This run uses the ASAP7 PDK with modified .lib files. The gates' delay, capacitance and power values were changed, so the results differ from those of the original ASAP7. The other PDK files (.lef, .gds, wire RC) are unchanged.

==> src/rtl/noise_burst_scheduler.sv <==
// Burst gate for the background noise generator: on/off periods,
// finite or continuous burst count, with done/abort reporting.
module noise_burst_scheduler #(
  parameter int CNT_W   = 16,
  parameter int BURST_W = 8
) (
  input  logic               clk,
  input  logic               rst,
  input  logic               start,
  input  logic               abort,
  input  logic [CNT_W-1:0]   on_cycles,
  input  logic [CNT_W-1:0]   off_cycles,
  input  logic [BURST_W-1:0] num_bursts,
  output logic               enable_out,
  output logic               busy,
  output logic               done,
  output logic               aborted,
  output logic [BURST_W-1:0] bursts_done
);

  typedef enum logic [1:0] {
    S_IDLE,
    S_ON,
    S_OFF,
    S_DONE
  } state_t;

  state_t state, state_n;

  logic [CNT_W-1:0]   cnt, cnt_n;
  logic [CNT_W-1:0]   on_rl, off_q, on_load;
  logic [BURST_W-1:0] nb_q, bd_n, bd_inc;
  logic               abort_evt, cfg_ld;

  // Counter holds remaining cycles minus one; on length 0 acts as 1.
  assign on_load = (on_cycles == '0) ? '0 : on_cycles - 1'b1;
  assign bd_inc  = bursts_done + 1'b1;

  always_comb begin
    state_n   = state;
    cnt_n     = cnt;
    bd_n      = bursts_done;
    abort_evt = 1'b0;
    cfg_ld    = 1'b0;
    unique case (state)
      S_IDLE: begin
        if (start && !abort) begin
          state_n = S_ON;
          cnt_n   = on_load;
          bd_n    = '0;
          cfg_ld  = 1'b1;
        end
      end
      S_ON: begin
        if (abort) begin
          state_n   = S_IDLE;
          abort_evt = 1'b1;
        end else if (cnt == '0) begin
          bd_n = bd_inc;
          if (nb_q != '0 && bd_inc == nb_q) begin
            state_n = S_DONE;
          end else if (off_q == '0) begin
            cnt_n = on_rl;
          end else begin
            state_n = S_OFF;
            cnt_n   = off_q - 1'b1;
          end
        end else begin
          cnt_n = cnt - 1'b1;
        end
      end
      S_OFF: begin
        if (abort) begin
          state_n   = S_IDLE;
          abort_evt = 1'b1;
        end else if (cnt == '0) begin
          state_n = S_ON;
          cnt_n   = on_rl;
        end else begin
          cnt_n = cnt - 1'b1;
        end
      end
      S_DONE: state_n = S_IDLE;
      default: state_n = S_IDLE;
    endcase
  end

  always_ff @(posedge clk or posedge rst) begin
    if (rst) begin
      state       <= S_IDLE;
      cnt         <= '0;
      on_rl       <= '0;
      off_q       <= '0;
      nb_q        <= '0;
      bursts_done <= '0;
      enable_out  <= 1'b0;
      busy        <= 1'b0;
      done        <= 1'b0;
      aborted     <= 1'b0;
    end else begin
      state       <= state_n;
      cnt         <= cnt_n;
      bursts_done <= bd_n;
      if (cfg_ld) begin
        on_rl <= on_load;
        off_q <= off_cycles;
        nb_q  <= num_bursts;
      end
      enable_out <= (state_n == S_ON);
      busy       <= (state_n == S_ON) || (state_n == S_OFF);
      done       <= (state_n == S_DONE);
      aborted    <= abort_evt;
    end
  end

endmodule

==> config.mk <==
export PLATFORM = asap7
export DESIGN_NAME = noise_burst_scheduler
export DESIGN_NICKNAME = d
export VERILOG_FILES = /design/src/rtl/noise_burst_scheduler.sv
export SDC_FILE = /design/constraint.sdc
export NUM_CORES = 1
export LEC_CHECK = 0
export BC_NLDM_LIB_FILES = /design/modified/asap7sc7p5t_AO_RVT_FF_nldm_211120.lib /design/modified/asap7sc7p5t_INVBUF_RVT_FF_nldm_220122.lib /design/modified/asap7sc7p5t_OA_RVT_FF_nldm_211120.lib /design/modified/asap7sc7p5t_SIMPLE_RVT_FF_nldm_211120.lib /design/modified/asap7sc7p5t_SEQ_RVT_FF_nldm_220123.lib
export BUFFER_PORTS_ARGS = -buffer_cell BUFx2_ASAP7_75t_R
export CAP_MARGIN = 20
export CORE_ASPECT_RATIO = 0.6
export CORE_MARGIN = 1.2
export CORE_UTILIZATION = 60
export CORNER = BC
export DETAILED_ROUTE_END_ITERATION = 7
export GPL_ROUTABILITY_DRIVEN = 0
export GPL_TIMING_DRIVEN = 0
export HOLD_SLACK_MARGIN = 10.0
export PLACE_DENSITY = 0.85
export SLEW_MARGIN = 5
export SYNTH_ARGS = -nofsm -noshare
export SYNTH_HDL_FRONTEND = slang
export SYNTH_SLANG_ARGS = --single-unit
==> constraint.sdc <==
# times in ps, capacitances in fF
create_clock -name clk -period 780 [get_ports clk]
set_input_delay 156 -clock clk [delete_from_list [all_inputs] [get_ports clk]]
set_output_delay 156 -clock clk [all_outputs]
set_load 3 [all_outputs]
==> asap7_excerpts/config.mk <==
# Excerpt of asap7/config.mk
# The design's config.mk overrides what is set with ?=.
export DONT_USE_CELLS          = *x1p*_ASAP7* *xp*_ASAP7*
export DONT_USE_CELLS          += SDF* ICG*
export IO_PLACER_H             ?= M4
export IO_PLACER_V             ?= M5
export PLACE_DENSITY ?= 0.60
export MIN_ROUTING_LAYER       ?= M2
export MIN_CLK_ROUTING_LAYER   ?= M4
export MAX_ROUTING_LAYER       ?= M7
==> asap7_excerpts/tech.lef <==
# Excerpt of asap7/lef/asap7_tech_1x_201209.lef
LAYER M1
  TYPE ROUTING ;
  DIRECTION VERTICAL ;
  PITCH 0.036 ;
  WIDTH 0.018 ;
END M1
LAYER M2
  TYPE ROUTING ;
  DIRECTION HORIZONTAL ;
  WIDTH 0.018 ;
  PITCH 0.045 0.036 ;
END M2
LAYER M3
  TYPE ROUTING ;
  DIRECTION VERTICAL ;
  PITCH 0.036 ;
  WIDTH 0.018 ;
END M3
LAYER M4
  TYPE ROUTING ;
  DIRECTION HORIZONTAL ;
  PITCH 0.048 ;
  WIDTH 0.024 ;
END M4
LAYER M5
  TYPE ROUTING ;
  DIRECTION VERTICAL ;
  PITCH 0.048 ;
  WIDTH 0.024 ;
END M5
LAYER M6
  TYPE ROUTING ;
  DIRECTION HORIZONTAL ;
  PITCH 0.064 ;
  WIDTH 0.032 ;
END M6
LAYER M7
  TYPE ROUTING ;
  DIRECTION VERTICAL ;
  PITCH 0.064 ;
  WIDTH 0.032 ;
  TYPE ROUTING ;
  DIRECTION VERTICAL ;
END M7
# Excerpt of asap7/lef/asap7sc7p5t_28_R_1x_220121a.lef
SITE asap7sc7p5t
  CLASS CORE ;
  SIZE 0.054 BY 0.270 ;
END asap7sc7p5t
==> asap7_excerpts/setRC.tcl <==
# Excerpt of asap7/setRC.tcl
# Resistance in kohm and capacitance in fF, per um of wire. Final timing uses extracted values instead.
set_layer_rc -layer M2 -resistance 4.62311E-02 -capacitance 1.84542E-01
set_layer_rc -layer M3 -resistance 3.63251E-02 -capacitance 1.53955E-01
set_layer_rc -layer M4 -resistance 2.03083E-02 -capacitance 1.89434E-01
set_layer_rc -layer M5 -resistance 1.93005E-02 -capacitance 1.71593E-01
set_layer_rc -layer M6 -resistance 1.18619E-02 -capacitance 1.76146E-01
set_layer_rc -layer M7 -resistance 1.25311E-02 -capacitance 1.47030E-01
set_wire_rc -signal -resistance 3.23151E-02 -capacitance 1.73323E-01
set_wire_rc -clock -resistance 5.13971E-02 -capacitance 1.44549E-01
==> asap7_excerpts/modified/cells.lib <==
/* modified .lib: these are not the original PDK's values */
/* Excerpt of the modified library that the flow read. Cells: for some kinds of gate, the type with
   the most total area after synthesis of run 1. It also covers part of the worst setup path after
   layout of run 1. Delay tables are given for some arcs of that path, cut to the rows and columns
   near its slews and loads. Of an arc's conditions, only those that set its delay on the path are
   kept. Further tables are examples, with their first few index points only. Units and nominal
   conditions, the same in each file, are given once. Everything else is left out. */
/* /design/modified/asap7sc7p5t_AO_RVT_FF_nldm_211120.lib (modified) */
library (asap7sc7p5t_AO_RVT_FF_nldm_211120) {
  delay_model : table_lookup;
  capacitive_load_unit (1,ff);
  leakage_power_unit : "1pW";
  time_unit : "1ps";
  voltage_unit : "1V";
  nom_voltage : 0.77;
  lu_table_template (delay_template_7x7_x1) {
    variable_1 : input_net_transition;
    variable_2 : total_output_net_capacitance;
  }
  power_lut_template (power_template_7x7_x1) {
    variable_1 : input_transition_time;
    variable_2 : total_output_net_capacitance;
  }
  cell (AO21x1_ASAP7_75t_R) {
    area : 0.08748;
    leakage_power () {
      value : 61.5113;
    }
    pin (Y) {
      direction : output;
      function : "(A1 * A2) + (B)";
      internal_power () {
        related_pin : "B";
        when : "(!A1 * !A2)";
        rise_power (power_template_7x7_x1) {
          index_1 ("5, 10");
          index_2 ("0.72, 1.44, 2.88");
          values ( \
            "0.142002, 0.148682, 0.154476", \
            "0.135183, 0.140681, 0.146677" \
          );
        }
      }
    }
    pin (A1) {
      direction : input;
      capacitance : 0.465006;
    }
    pin (A2) {
      direction : input;
      capacitance : 0.47563;
    }
    pin (B) {
      direction : input;
      capacitance : 0.475847;
    }
  }
  cell (AO221x1_ASAP7_75t_R) {
    area : 0.1458;
    pin (Y) {
      direction : output;
      function : "(A1 * A2) + (B1 * B2) + (C)";
      timing () {
        related_pin : "A1";
        timing_sense : positive_unate;
        timing_type : combinational;
        when : "(A2 * B1 * !B2 * !C)";
        cell_fall (delay_template_7x7_x1) {
          index_1 ("5, 10, 20");
          index_2 ("2.88, 5.76");
          values ( \
            "31.0909, 39.5045", \
            "32.1744, 40.5804", \
            "34.0643, 42.4708" \
          );
        }
      }
    }
    pin (A1) {
      direction : input;
      capacitance : 0.393298;
    }
    pin (A2) {
      direction : input;
      capacitance : 0.367659;
    }
    pin (B1) {
      direction : input;
      capacitance : 0.427826;
    }
    pin (B2) {
      direction : input;
      capacitance : 0.403189;
    }
    pin (C) {
      direction : input;
      capacitance : 0.400809;
    }
  }
}
/* /design/modified/asap7sc7p5t_INVBUF_RVT_FF_nldm_220122.lib (modified) */
library (asap7sc7p5t_INVBUF_RVT_FF_nldm_211120) {
  lu_table_template (delay_template_7x7_x1) {
    variable_1 : input_net_transition;
    variable_2 : total_output_net_capacitance;
  }
  cell (BUFx2_ASAP7_75t_R) {
    area : 0.0729;
    leakage_power () {
      value : 59.1454;
    }
    pin (Y) {
      direction : output;
      function : "A";
    }
    pin (A) {
      direction : input;
      capacitance : 0.582812;
    }
  }
  cell (BUFx6f_ASAP7_75t_R) {
    area : 0.1458;
    pin (Y) {
      direction : output;
      function : "A";
      timing () {
        related_pin : "A";
        timing_sense : positive_unate;
        timing_type : combinational;
        cell_fall (delay_template_7x7_x1) {
          index_1 ("10, 20, 40");
          index_2 ("5.76, 11.52");
          values ( \
            "20.2285, 23.9558", \
            "24.4143, 28.0733", \
            "30.4965, 34.3251" \
          );
        }
      }
    }
    pin (A) {
      direction : input;
      capacitance : 1.34649;
    }
  }
  cell (INVx1_ASAP7_75t_R) {
    area : 0.04374;
    leakage_power () {
      value : 26.093;
    }
    pin (Y) {
      direction : output;
      function : "!A";
    }
    pin (A) {
      direction : input;
      capacitance : 0.560647;
    }
  }
  cell (INVx3_ASAP7_75t_R) {
    area : 0.0729;
    pin (Y) {
      direction : output;
      function : "!A";
      timing () {
        related_pin : "A";
        timing_sense : negative_unate;
        timing_type : combinational;
        cell_fall (delay_template_7x7_x1) {
          index_1 ("20, 40");
          index_2 ("2.88, 5.76, 11.52");
          values ( \
            "14.3324, 20.1308, 29.0792", \
            "18.0553, 25.8613, 37.7857" \
          );
        }
      }
    }
    pin (A) {
      direction : input;
      capacitance : 1.60675;
    }
  }
}
/* /design/modified/asap7sc7p5t_OA_RVT_FF_nldm_211120.lib (modified) */
library (asap7sc7p5t_OA_RVT_FF_nldm_211120) {
  lu_table_template (delay_template_7x7_x1) {
    variable_1 : input_net_transition;
    variable_2 : total_output_net_capacitance;
  }
  power_lut_template (power_template_7x7_x1) {
    variable_1 : input_transition_time;
    variable_2 : total_output_net_capacitance;
  }
  cell (OA211x2_ASAP7_75t_R) {
    area : 0.11664;
    pin (Y) {
      direction : output;
      function : "(A1 * B * C) + (A2 * B * C)";
      timing () {
        related_pin : "C";
        timing_sense : positive_unate;
        timing_type : combinational;
        when : "(A1 * A2 * B)";
        cell_fall (delay_template_7x7_x1) {
          index_1 ("10, 20");
          index_2 ("1.44, 2.88");
          values ( \
            "56.7678, 62.5448", \
            "63.2636, 69.0503" \
          );
        }
      }
    }
    pin (A1) {
      direction : input;
      capacitance : 0.524931;
    }
    pin (A2) {
      direction : input;
      capacitance : 0.553306;
    }
    pin (B) {
      direction : input;
      capacitance : 0.423906;
    }
    pin (C) {
      direction : input;
      capacitance : 0.433843;
    }
  }
  cell (OA21x2_ASAP7_75t_R) {
    area : 0.10206;
    leakage_power () {
      value : 59.1965;
    }
    pin (Y) {
      direction : output;
      function : "(A1 * B) + (A2 * B)";
      internal_power () {
        related_pin : "B";
        when : "(!A1 * A2)";
        rise_power (power_template_7x7_x1) {
          index_1 ("5, 10, 20");
          index_2 ("1.44, 2.88, 5.76");
          values ( \
            "0.362604, 0.379384, 0.398084", \
            "0.352751, 0.368418, 0.388111", \
            "0.344808, 0.356019, 0.362925" \
          );
        }
      }
    }
    pin (A1) {
      direction : input;
      capacitance : 0.599806;
    }
    pin (A2) {
      direction : input;
      capacitance : 0.629035;
    }
    pin (B) {
      direction : input;
      capacitance : 0.617231;
    }
  }
}
/* /design/modified/asap7sc7p5t_SIMPLE_RVT_FF_nldm_211120.lib (modified) */
library (asap7sc7p5t_SIMPLE_RVT_FF_nldm_250407) {
  lu_table_template (delay_template_7x7) {
    variable_1 : input_net_transition;
    variable_2 : total_output_net_capacitance;
  }
  cell (AND2x2_ASAP7_75t_R) {
    area : 0.08748;
    cell_leakage_power : 79.5089;
    leakage_power () {
      value : 79.5089;
    }
    pin (Y) {
      direction : output;
      function : "(A * B)";
      timing () {
        related_pin : "A";
        timing_sense : positive_unate;
        timing_type : combinational;
        cell_rise (delay_template_7x7) {
          index_1 ("5, 10, 20");
          index_2 ("1.44, 2.88");
          values ( \
            "25.5081, 29.8758", \
            "27.2106, 31.5742", \
            "30.2492, 34.6359" \
          );
        }
      }
    }
    pin (A) {
      direction : input;
      capacitance : 0.52594;
    }
    pin (B) {
      direction : input;
      capacitance : 0.53662;
    }
  }
  cell (NAND2x1_ASAP7_75t_R) {
    area : 0.08748;
    cell_leakage_power : 36.5114;
    leakage_power () {
      value : 36.5114;
    }
    pin (Y) {
      direction : output;
      function : "(!A) + (!B)";
      timing () {
        related_pin : "A";
        timing_sense : negative_unate;
        timing_type : combinational;
        cell_rise (delay_template_7x7) {
          index_1 ("5, 10, 20");
          index_2 ("0.72, 1.44, 2.88");
          values ( \
            "8.53043, 10.7329, 15.0142", \
            "10.3334, 12.549, 16.8595", \
            "13.5237, 16.16, 20.6404" \
          );
        }
      }
    }
    pin (A) {
      direction : input;
      capacitance : 0.906343;
    }
    pin (B) {
      direction : input;
      capacitance : 0.907662;
    }
  }
  cell (NOR2x1_ASAP7_75t_R) {
    area : 0.08748;
    cell_leakage_power : 34.8634;
    leakage_power () {
      value : 34.8634;
    }
    pin (Y) {
      direction : output;
      function : "(!A * !B)";
      timing () {
        related_pin : "A";
        timing_sense : negative_unate;
        timing_type : combinational;
        cell_rise (delay_template_7x7) {
          index_1 ("5, 10");
          index_2 ("0.72, 1.44");
          values ( \
            "13.1111, 16.7614", \
            "15.4661, 19.2329" \
          );
        }
      }
    }
    pin (A) {
      direction : input;
      capacitance : 0.773502;
    }
    pin (B) {
      direction : input;
      capacitance : 0.783975;
    }
  }
  cell (OR2x2_ASAP7_75t_R) {
    area : 0.08748;
    cell_leakage_power : 73.6913;
    leakage_power () {
      value : 73.6913;
    }
    pin (Y) {
      direction : output;
      function : "(A) + (B)";
    }
    pin (A) {
      direction : input;
      capacitance : 0.401883;
    }
    pin (B) {
      direction : input;
      capacitance : 0.400429;
    }
  }
  cell (OR3x2_ASAP7_75t_R) {
    area : 0.10206;
    pin (Y) {
      direction : output;
      function : "(A) + (B) + (C)";
      timing () {
        related_pin : "C";
        timing_sense : positive_unate;
        timing_type : combinational;
        cell_fall (delay_template_7x7) {
          index_1 ("10, 20");
          index_2 ("2.88, 5.76");
          values ( \
            "51.4008, 59.9812", \
            "54.4864, 63.0796" \
          );
        }
      }
    }
    pin (A) {
      direction : input;
      capacitance : 0.4582;
    }
    pin (B) {
      direction : input;
      capacitance : 0.429194;
    }
    pin (C) {
      direction : input;
      capacitance : 0.450386;
    }
  }
  cell (TIEHIx1_ASAP7_75t_R) {
    area : 0.04374;
    cell_leakage_power : 0.467017;
    leakage_power () {
      value : 0.467017;
    }
    pin (H) {
      direction : output;
      function : "1";
    }
  }
  cell (XOR2x2_ASAP7_75t_R) {
    area : 0.16038;
    cell_leakage_power : 91.4776;
    leakage_power () {
      value : 91.4776;
    }
    pin (Y) {
      direction : output;
      function : "(A * !B) + (!A * B)";
      timing () {
        related_pin : "B";
        timing_sense : non_unate;
        timing_type : combinational;
        cell_rise (delay_template_7x7) {
          index_1 ("10, 20, 40, 80");
          index_2 ("1.44, 2.88, 5.76");
          values ( \
            "46.7215, 51.5528, 59.7759", \
            "52.1682, 56.9953, 65.2227", \
            "60.3172, 65.1228, 73.3395", \
            "72.1963, 77.0082, 85.2406" \
          );
        }
      }
    }
    pin (A) {
      direction : input;
      capacitance : 0.726953;
    }
    pin (B) {
      direction : input;
      capacitance : 0.78967;
    }
  }
}
/* /design/modified/asap7sc7p5t_SEQ_RVT_FF_nldm_220123.lib (modified) */
library (asap7sc7p5t_SEQ_RVT_FF_nldm_220123) {
  lu_table_template (delay_template_7x7) {
    variable_1 : input_net_transition;
    variable_2 : total_output_net_capacitance;
  }
  power_lut_template (passive_power_template_7x1) {
    variable_1 : input_transition_time;
  }
  cell (DFFASRHQNx1_ASAP7_75t_R) {
    area : 0.37908;
    leakage_power () {
      value : 104.869;
    }
    pin (QN) {
      direction : output;
      function : "IQN";
      timing () {
        related_pin : "CLK";
        timing_sense : non_unate;
        timing_type : rising_edge;
        cell_fall (delay_template_7x7) {
          index_1 ("10, 20, 40");
          index_2 ("5.76, 11.52, 23.04");
          values ( \
            "114.112, 144.716, 199.303", \
            "119.638, 150.237, 204.813", \
            "127.805, 158.422, 213.065" \
          );
        }
      }
    }
    pin (CLK) {
      direction : input;
      capacitance : 0.488057;
      internal_power () {
        when : "(!D * !RESETN * !SETN * !QN)";
        rise_power (passive_power_template_7x1) {
          index_1 ("5, 10, 20");
          values ( \
            "0.431505, 0.425261, 0.419214" \
          );
        }
      }
    }
    pin (D) {
      direction : input;
      capacitance : 0.604726;
    }
    pin (RESETN) {
      direction : input;
      capacitance : 0.778822;
    }
    pin (SETN) {
      direction : input;
      capacitance : 1.12953;
    }
    ff (IQN,IQNN) {
      clear : "!SETN";
      clocked_on : "CLK";
      next_state : "!D";
      preset : "!RESETN";
    }
  }
}
# results with the modified .lib
### Use of the excerpt's cells after synthesis of run 1

Instances and area
* DFFASRHQNx1: count 70, area of all instances 26.536 um2
* OA21x2: count 45, area of all instances 4.593 um2
* AO21x1: count 51, area of all instances 4.461 um2
* NAND2x1: count 36, area of all instances 3.149 um2
* XOR2x2: count 15, area of all instances 2.406 um2
* NOR2x1: count 27, area of all instances 2.362 um2
* INVx1: count 38, area of all instances 1.662 um2
* OA211x2: count 14, area of all instances 1.633 um2
* BUFx2: count 21, area of all instances 1.531 um2
* OR2x2: count 17, area of all instances 1.487 um2
* AND2x2: count 15, area of all instances 1.312 um2
* AO221x1: count 1, area of all instances 0.146 um2
* BUFx6f: count 1, area of all instances 0.146 um2
* OR3x2: count 1, area of all instances 0.102 um2
* INVx3: count 1, area of all instances 0.073 um2
* TIEHIx1: count 1, area of all instances 0.044 um2
* types not in the excerpt (21): count 141, area of all instances 16.738 um2
* all cells: count 495, area of all instances 68.380 um2

### Cell delays on the worst setup path of the routed design of run 1

Extracted parasitics: loads include the wires, and delays are computed at the effective capacitance, not at the whole load.

* path kind: reg-to-reg
* launch clock arrival: 64.2 ps

Arc by arc
* DFFASRHQNx1: pins CLK to QN, edge in and out rise to fall, input wire delay 0.0 ps, slew at the input 22.5 ps, output load 6.27 fF, cell delay 122.9 ps
* OR5x1: pins E to Y, edge in and out fall to fall, input wire delay 0.4 ps, slew at the input 87.1 ps, output load 0.74 fF, cell delay 72.2 ps
* BUFx3: pins A to Y, edge in and out fall to fall, input wire delay 0.0 ps, slew at the input 21.9 ps, output load 4.86 fF, cell delay 27.9 ps
* OR3x2: pins C to Y, edge in and out fall to fall, input wire delay 0.4 ps, slew at the input 16.3 ps, output load 3.60 fF, cell delay 55.4 ps
* OR3x1: pins C to Y, edge in and out fall to fall, input wire delay 0.3 ps, slew at the input 31.8 ps, output load 0.49 fF, cell delay 41.8 ps
* OA211x2: pins C to Y, edge in and out fall to fall, input wire delay 0.0 ps, slew at the input 14.6 ps, output load 1.91 fF, cell delay 61.6 ps
* OR3x1: pins B to Y, edge in and out fall to fall, input wire delay 0.2 ps, slew at the input 24.6 ps, output load 0.84 fF, cell delay 43.2 ps
* AO221x1: pins A1 to Y, edge in and out fall to fall, input wire delay 0.1 ps, slew at the input 17.1 ps, output load 3.77 fF, cell delay 35.9 ps
* XOR2x2: pins B to Y, edge in and out fall to rise, input wire delay 0.4 ps, slew at the input 27.8 ps, output load 2.51 fF, cell delay 58.8 ps
* INVx3: pins A to Y, edge in and out rise to fall, input wire delay 0.3 ps, slew at the input 23.0 ps, output load 5.04 fF, cell delay 19.0 ps
* BUFx6f: pins A to Y, edge in and out fall to fall, input wire delay 1.0 ps, slew at the input 25.6 ps, output load 9.57 fF, cell delay 27.8 ps
* OA211x2: pins C to Y, edge in and out fall to fall, input wire delay 2.1 ps, slew at the input 18.7 ps, output load 1.35 fF, cell delay 62.0 ps
* AOI21x1: pins B to Y, edge in and out fall to rise, input wire delay 0.2 ps, slew at the input 21.4 ps, output load 0.95 fF, cell delay 14.2 ps

* arrival time: 712.4 ps
* data required time: 819.9 ps
* setup slack: 107.4 ps

# results with the modified .lib
==> impl_metrics.ini, run 1 <==
[hold_path]
worstHoldPathCells = 1
hold_end = cnt[10]
hold_path_class = register to register
min_from = cnt[10]

[critical_path]
critPathRequiredTime_ps = 820
worstPathArrival_ps = 712
cp_max_fo = 10
endpoint_kind = register
slowest_stage = DFFASRHQNx1
r2r_end = cnt[7]
start_kind = register
ff2ff_path_depth = 12
ff2ff_setup_slack_ps = 107
crit_chain = OR5x1 -> BUFx3 -> OR3x2 -> OR3x1 -> OA211x2 -> OR3x1 -> AO221x1 -> XOR2x2 -> INVx3 -> BUFx6f -> OA211x2 -> AOI21x1
crit_type = register to register
worst_path_largest_cell_delay_ps = 123
reg2reg_from = bursts_done[2]

[clock_tree]
clock_path_buffers = 2
clock_sinks = 70
insertion_delay_ps = 65
h-tree-depth = 3
ctsResizeCount = 0
hold_buffers = 0
clkSlewWorstSetupHoldPaths_ps = 23
cts_buffers = 9
ctsRootBufferMaster = BUFx4
cts_tree = built
postCtsSetupRepairBufs = 0

[floorplanning]
initial_utilization_pct = 61.5
die_w_um = 16.2
die_h_um = 10.7
num_rows = 30
core_um2 = 111
io_pins = 56
die_area_um2 = 173

[detailed_routing]
wl_per_cell_um = 2.15
wirelength_m2_um = 552
dr_wl_m3_um = 662
avgViaCountPerCell = 7.77
routed_wl_um = 1500
wl_m4_um = 252
drt_first_iter_violations = 163
drc_errors = 0
ant_nets = 0
vias = 5414
first_pass_iters = 4

[placement]
dp_cells = 681
portBuffers = 55
dp_hpwl_um = 1190

[sta]
tns_ps = 0
period_minus_slack_ps = 673
setup_violations = 0
final.period_utilization_pct = 86.2
slew_violations = 0
hold_viol_final = 0
rsz0062_at_grt = false
tightestPinTransition_ps = 103
holdWs_ps = 77.0
fmax_mhz = 1490
finalClockSkew_ps = 4.24
max_slew_margin_pct = 67.8

[finish]
layout_common_cells = BUFx2 (76), DFFASRHQNx1 (70), TIEHIx1 (70), AO21x1 (51), OA21x2 (45)
final_common_cell = BUFx2
final_nets = 676
antenna_cells = 0
utilization_pct = 72.1
fin_cells = 697
drive_gt1_share_pct = 35.5
area_growth_syn_to_layout_pct = 17.2

[global_routing]
grt_pass1_vias = 4785
grt_usage_pct = 10.7
grt_overflow = 0
grt_max_degree = 30
grt_pass1_wl_um = 2370

[pwr]
ir_worst_vdd_v = 0.00248
p_leak_uw = 0.0269
powerDensity_nw_per_um2 = 7160

[synthesis]
synth.distinct_cells = 37
syn_area_um2 = 68.4
syn_area_per_cell_um2 = 0.138
synth_warnings = 1
ys_ff_latch = 70
netlist_instances = 495
yosysSeqAreaShare_pct = 38.8

[flow_run]
max_cap_violations = 0

[outcome]
outcome = complete, no violations
## state kept, by name, indices dropped and copies added (netlist names)
name / count
cnt: 16
off_q: 16
on_rl: 16
bursts_done: 8
nb_q: 8
state: 2
aborted: 1
busy: 1
done: 1
enable_out: 1
## critical path, delay by kind of cell, from the launching register on
kind	cells	cell delay (ps)
XOR/XNOR	1	59
AND/OR/NAND/NOR	4	213
AO/OA/AOI/OAI	4	174
flip-flops	1	123
buffers and inverters	3	75
## per-layer routing
layer | global-route usage (%) | share of wire [%] | vias up
M4 | 3.68 | 17 | 53
M2 | 27.4 | 37 | 2938
M3 | 19.4 | 44 | 472
M1 | - | - | 1951
M5 | 2.18 | 2.3 | 0
M7 | 0 | 0 | -
M6 | 0 | 0 | 0
## stage by stage
step                cell area, um^2  total power, uW  setup WS [ps]
floorplan                      71.4              362            159
global placement               77.2              391            112
detailed placement             77.8              395            103
CTS                            80.1              573            117
global route                   80.1              587            101
finish                         80.1              574            107
## synthesized netlist by cell type (all sizes together)
| cell | instances | area share, % |
|---|---|---|
| OA21 | 45 | 6.7 |
| NAND2 | 36 | 4.6 |
| OAI22 | 2 | 0.43 |
| OA22 | 4 | 0.85 |
| AO21 | 51 | 6.5 |
| OR4 | 8 | 1.2 |
| AOI21 | 25 | 4.3 |
| AOI22 | 7 | 1.5 |
| AND4 | 12 | 1.8 |
| AND2 | 15 | 1.9 |
| AO32 | 5 | 0.85 |
| AOI211 | 1 | 0.26 |
| XOR2 | 15 | 3.5 |
| AND3 | 15 | 1.9 |
| AO22 | 3 | 0.58 |
| OA33 | 1 | 0.21 |
| INV | 39 | 2.5 |
| OR2 | 17 | 2.2 |
| OA31 | 1 | 0.32 |
| NOR3 | 2 | 0.47 |
| NOR2 | 27 | 3.5 |
| NAND3 | 3 | 0.70 |
| OAI21 | 15 | 2.6 |
| DFFASRHQN | 70 | 39 |
| BUF | 25 | 2.9 |
| AND5 | 8 | 1.4 |
| AO221 | 1 | 0.21 |
| OR5 | 2 | 0.34 |
| XNOR2 | 13 | 3.0 |
| OA211 | 14 | 2.4 |
| TIEHI | 1 | 0.064 |
| OR3 | 12 | 1.6 |
## worst max-delay path by stage
stage	endpoint	startpoint	slack (ps)	cells past startpoint
6_report	cnt[7]	bursts_done[2]	107	12
4_1_cts	cnt[7]	bursts_done[2]	117	12
3_3_place_gp	cnt[6]	on_cycles[0]	112	11
5_1_grt	cnt[7]	bursts_done[2]	101	12
3_5_place_dp	cnt[7]	on_cycles[0]	103	12
2_1_floorplan	cnt[7]	bursts_done[2]	159	12
## report_power, final
group          switching, uW  internal, uW  total, uW
Sequential              27.6           186        214
Combinational           60.7           118        178
Clock                   50.5           131        182
Total                    139           435        574
## cell families after synthesis
| kind of cell | count (synthesis) | share of synthesized area [%] |
|---|---|---|
| compound gates | 175 | 27.7 |
| xor+xnor | 28 | 6.57 |
| buf+inv | 64 | 5.42 |
| flops | 70 | 38.8 |
| other cells | 1 | 0.0640 |
| simple gates | 157 | 21.5 |
## cell type report
class                      instances  area (um^2)
multi-input combinational        360         38.1
fill                             565         31.0
sequential                        70         26.5
timing repair buffer              57         4.65
tie                               70         3.06
clock buffer                      14         2.11
buffer                            25         1.97
inverter                          39         1.76
tap                               60         1.75
clock inverter                     2        0.204
Power figures use the tool's default switching activity.
==> run 2: changes to the inputs <==
MAX_ROUTING_LAYER = M5   (was not set)
REMOVE_ABC_BUFFERS = 1   (was not set)
# results with the modified .lib
==> run 2 against run 1 <==
Compared with the run above: sequential share of layout area rose by 0.25 points; hold slack got worse by 2.4 ps; worst setup slack got worse by 88 ps; maximum frequency fell by 12%; combinational power rose by 6%; clock power rose by 3%; utilization fell by 0.54 points; critical path depth fell by 2; sequential power barely moved; global-route usage rose by 2.9 points; largest cell class unchanged; largest power group unchanged; highest routed layer unchanged.
==> impl_metrics.ini, run 2 (same netlist as run 1, synthesis figures left out) <==
[global_routing]
grt_pass1_vias = 4607
grt_usage_pct = 13.6
grt_overflow = 0
grt_pass1_wl_um = 2340
grt_max_degree = 35

[critical_path]
ff2ff_setup_slack_ps = 19
endpoint_kind = register
critPathRequiredTime_ps = 819
slowest_stage = DFFASRHQNx1
cp_max_fo = 23
reg2reg_from = bursts_done[3]
worstSetupEndpoint = cnt[2]
crit_type = register to register
r2r_end = cnt[2]
ff2ff_path_depth = 10
start_kind = register
crit_chain = OR5x1 -> OR3x2 -> OR3x1 -> OA211x2 -> OR3x1 -> AO221x1 -> XOR2x2 -> INVx3 -> OA211x2 -> OAI22x1
worstPathArrival_ps = 800
worst_path_largest_cell_delay_ps = 115
cp-startpoint = bursts_done[3]

[detailed_routing]
drc_errors = 0
wl_per_cell_um = 2.14
ant_nets = 0
drt_first_iter_violations = 131
routed_wl_um = 1460
vias = 5238
first_pass_iters = 4
avgViaCountPerCell = 7.68

[sta]
slew_violations = 0
hold_viol_final = 0
rsz0062_at_grt = false
final.period_utilization_pct = 97.5
finalClockSkew_ps = 4.15
fmax_mhz = 1310
setup_violations = 0
period_minus_slack_ps = 761
max_slew_margin_pct = 37.4
tightestPinTransition_ps = 200
tns_ps = 0
setup_ws_ps = 19.3

[floorplanning]
initial_utilization_pct = 61.5
core_um2 = 111
die_h_um = 10.7
num_rows = 30
die_w_um = 16.2
die_area_um2 = 173
io_pins = 56

[clock_tree]
insertion_delay_ps = 66
ctsRootBufferMaster = BUFx4
clkSlewWorstSetupHoldPaths_ps = 25
h-tree-depth = 3
clock_sinks = 70
clock_path_buffers = 2
cts_buffers = 9
cts_tree = built

[pwr]
p_sw_share_pct = 24.5
powerDensity_nw_per_um2 = 7390
internal_power_uw = 444
power_uw = 588
switchingPower_uw = 144
power_frac_comb_pct = 31.9
power_frac_seq_pct = 36.1
p_leak_uw = 0.0267
p_clk_share_pct = 32.0
ir_worst_vdd_v = 0.00211

[placement]
dp_cells = 660
dpl_cell_area_um2 = 76.6
place_ws_ps = -2.92
dp_hpwl_um = 1090
portBuffers = 55

[hold_path]
min_from = cnt[10]
hold_path_class = register to register

[finish]
layout_common_cells = DFFASRHQNx1 (70), TIEHIx1 (70), BUFx2 (55), AO21x1 (51), OA21x2 (45)
top_regs = cnt x16, off_q x16, on_rl x16
drive_gt1_share_pct = 34.2
fin_cells = 682
antenna_cells = 0
fillCellCount = 590
final_design_area_no_fill_um2 = 79.5
regArea_um2 = 26.5
area_growth_syn_to_layout_pct = 16.3
multi_input_area_um2 = 38.1
final_nets = 661

[outcome]
outcome = complete, no violations

[flow_run]
max_cap_violations = 0
==> run 2: what timing repair did <==
item	CTS	global route
hold buffers	0	0
setup endpoints to repair	1	8
setup buffers	1	5
gates resized for setup	0	1
pin swaps	0	2
==> run 2: routing by layer <==
layer	vias to the layer above	GRT usage (%)	part of all wire [%]	routed length, um
M6	0	-	0	0
M5	0	2.18	2.3	34
M1	1921	-	-	-
M2	2859	27.4	39	563
M4	48	2.53	13	190
M7	-	-	0	0
M3	410	19.2	46	668
==> run 2: worst min path at each step <==
stage | to | cells past startpoint
after floorplan | cnt[10] | 1
after global placement | cnt[10] | 1
after detailed placement | cnt[10] | 1
after CTS | cnt[10] | 1
after global routing | cnt[10] | 1
final | cnt[10] | 1
==> run 2: layout make-up <==
class / count / share of cell area [%]
Multi-Input combinational cell: 360 / 47.9
Sequential cell: 70 / 33.4
Inverter: 39 / 2.22
Tie cell: 70 / 3.85
Clock inverter: 3 / 0.403
Clock buffer: 13 / 2.66
Timing Repair Buffer: 67 / 7.39
Tap cell: 60 / 2.20
==> run 2: power groups by stage <==
stage          Combinational, uW  Sequential [uW]  Clock [uW]
2_1_floorplan                138              218           0
3_3_place_gp                 162              223           0
3_5_place_dp                 167              223           0
4_1_cts                      172              216         189
5_1_grt                      194              214         193
6_report                     188              212         188
==> run 2: critical path: cells and delay by family, from the launching register on <==
family                    cells  cell delay [ps]
AOI/OAI and AO/OA             4              220
xor gates and xnor gates      1               81
buffers and inverters         1               60
DFF                           1              115
and+or+nand+nor               4              251
==> run 2: stage by stage <==
| step | util (%) | hold slack (ps) |
|---|---|---|
| floorplan | - | 71.9 |
| global placement | 67.7 | 74.5 |
| detailed placement | 68.9 | 74.8 |
| CTS | 71.2 | 75.2 |
| global route | 71.6 | 78.0 |
| finish | 71.6 | 74.6 |
==> run 3: changes to the inputs <==
CELL_PAD_IN_SITES_DETAIL_PLACEMENT = 2   (was not set)
CELL_PAD_IN_SITES_GLOBAL_PLACEMENT = 2   (was not set)
CORE_UTILIZATION = 40   (was 60)
PLACE_DENSITY = 0.84   (was 0.85)
TNS_END_PERCENT = 100   (was not set)
clock period = 870 ps   (was 780 ps; I/O delays follow)
# results with the modified .lib
==> run 3 against run 2 <==
Compared with the run above: power is 19% lower; clock skew is 0.42 ps higher; flip-flop and latch count stayed put; clock-buffer cell count stayed put; utilization is 23 points lower; non-clock buffer count is 7 lower; clock power is 32% lower; sequential power is 7% lower; die area is 40% higher; routed wire length is 15% higher; via count is 1.1% lower; largest power group unchanged.
==> impl_metrics.ini, run 3 (same netlist as run 1, synthesis figures left out) <==
[sta]
tightestPinTransition_ps = 200
tns_ps = 0
finalClockSkew_ps = 4.58
max_slew_margin_pct = 37.4
period_minus_slack_ps = 801
final.period_utilization_pct = 92.1
hold_viol_final = 0
setup_violations = 0
rsz0062_at_grt = false
slew_violations = 0
holdWs_ps = 77.7
fmax_mhz = 1250

[placement]
dp_hpwl_um = 1290
portBuffers = 55
dpl_cell_area_um2 = 76.9

[pwr]
p_leak_uw = 0.0258
ir_worst_vdd_v = 0.00133
switchingPower_uw = 120
power_frac_comb_pct = 31.8
power_frac_seq_pct = 41.3
p_sw_share_pct = 25.2
p_clk_share_pct = 26.9
internal_power_uw = 356
powerDensity_nw_per_um2 = 6060

[global_routing]
grt_pass1_wl_um = 2610
grt_overflow = 0
grt_pass1_vias = 4913
grt_max_degree = 34
grt_usage_pct = 11.2

[floorplanning]
io_pins = 56
die_w_um = 19.3
die_area_um2 = 242
initial_utilization_pct = 41.9
num_rows = 36
die_h_um = 12.5
core_um2 = 163

[detailed_routing]
drc_errors = 0
routed_wl_um = 1670
wl_m4_um = 127
first_pass_iters = 3
vias = 5179
ant_nets = 0
avgViaCountPerCell = 7.56
wl_per_cell_um = 2.44
drt_first_iter_violations = 149
wirelength_m2_um = 754
dr_wl_m3_um = 751

[critical_path]
ff2ff_setup_slack_ps = 69
worstPathArrival_ps = 837
critPathRequiredTime_ps = 906
ff2ff_path_depth = 10
endpoint_kind = register
crit_type = register to register
r2r_end = cnt[2]
cp_max_fo = 23
start_kind = register
reg2reg_from = bursts_done[0]

[clock_tree]
h-tree-depth = 3
hold_buffers = 0
cts_buffers = 9
clkSlewWorstSetupHoldPaths_ps = 22
clock_sinks = 70
ctsRootBufferMaster = BUFx4
insertion_delay_ps = 65
cts_tree = built
ctsResizeCount = 0
postCtsSetupRepairBufs = 0
clock_path_buffers = 2

[finish]
utilization_pct = 48.2
area_growth_syn_to_layout_pct = 14.9
top_regs = cnt x16, off_q x16, on_rl x16
drive_gt1_share_pct = 33.1
final_design_area_no_fill_um2 = 78.6
layout_common_cells = DFFASRHQNx1 (70), TIEHIx1 (70), BUFx2 (55), AO21x1 (51), OA21x2 (45)
antenna_cells = 0
final_nets = 654

[outcome]
outcome = complete, no violations

[hold_path]
min_from = cnt[10]
worstHoldPathCells = 1
hold_path_class = register to register
hold_end = cnt[10]

[flow_run]
max_cap_violations = 0
[run 3: changes by cell type in the layout (fill, tap and decap cells not counted), moves of 2 or more]
cell     change
BUFx6f       -3
BUFx8        +3
BUFx3        -6
BUFx16f      -3
BUFx10       +2
INVx6        -2
[run 3: stage by stage]
step / std cells / total power, uW / setup slack (ps)
floorplan: 539 / 319 / 156
global placement: 666 / 348 / 84.0
detailed placement: 671 / 351 / 75.7
CTS: 685 / 477 / 72.2
global route: 685 / 489 / 46.4
finish: 685 / 476 / 68.7
[run 3: how the worst max path moves through the flow]
| stage | startpoint | endpoint | slack (ps) |
|---|---|---|---|
| after floorplan | bursts_done[0] | cnt[2] | 156 |
| after global placement | bursts_done[0] | cnt[2] | 84 |
| after detailed placement | bursts_done[0] | cnt[2] | 76 |
| after CTS | bursts_done[0] | cnt[2] | 72 |
| after global routing | bursts_done[0] | cnt[2] | 46 |
| final | bursts_done[0] | cnt[2] | 69 |
[run 3: power groups by stage]
stage | combinational (uW) | clock, uW | sequential (uW)
final | 151 | 128 | 197
after CTS | 152 | 130 | 196
after global placement | 147 | 0 | 201
after detailed placement | 151 | 0 | 200
after global routing | 157 | 133 | 199
after floorplan | 124 | 0 | 196
[run 3: layer usage]
metal | GRT usage, % | vias to the layer above | share of wire, %
M7 | - | - | 0
M6 | - | 0 | 0
M5 | 1.55 | 0 | 2.3
M4 | 1.93 | 44 | 7.6
M3 | 16.1 | 263 | 45
M2 | 22.5 | 2967 | 45
M1 | - | 1905 | -
[run 3: cell type report]
| cell class | instances | area, um^2 |
|---|---|---|
| clock buffers | 13 | 1.68 |
| well taps | 72 | 2.10 |
| inverters | 39 | 1.76 |
| clock inverters | 1 | 0.0437 |
| multi-input cells | 360 | 38.1 |
| tie cells | 70 | 3.06 |
| fillers | 1041 | 84.6 |
| flip-flops and latches | 70 | 26.5 |
| repair buffers | 60 | 5.29 |
[run 3: critical path, stage by stage, from the launching register on]
cell and delay, ps:
DFFASRHQNx1 133, OR5x1 106, OR3x2 69, OR3x1 43, OA211x2 61, OR3x1 41, AO221x1 35, XOR2x2 82
INVx3 62, OA211x2 106, OAI22x1 26
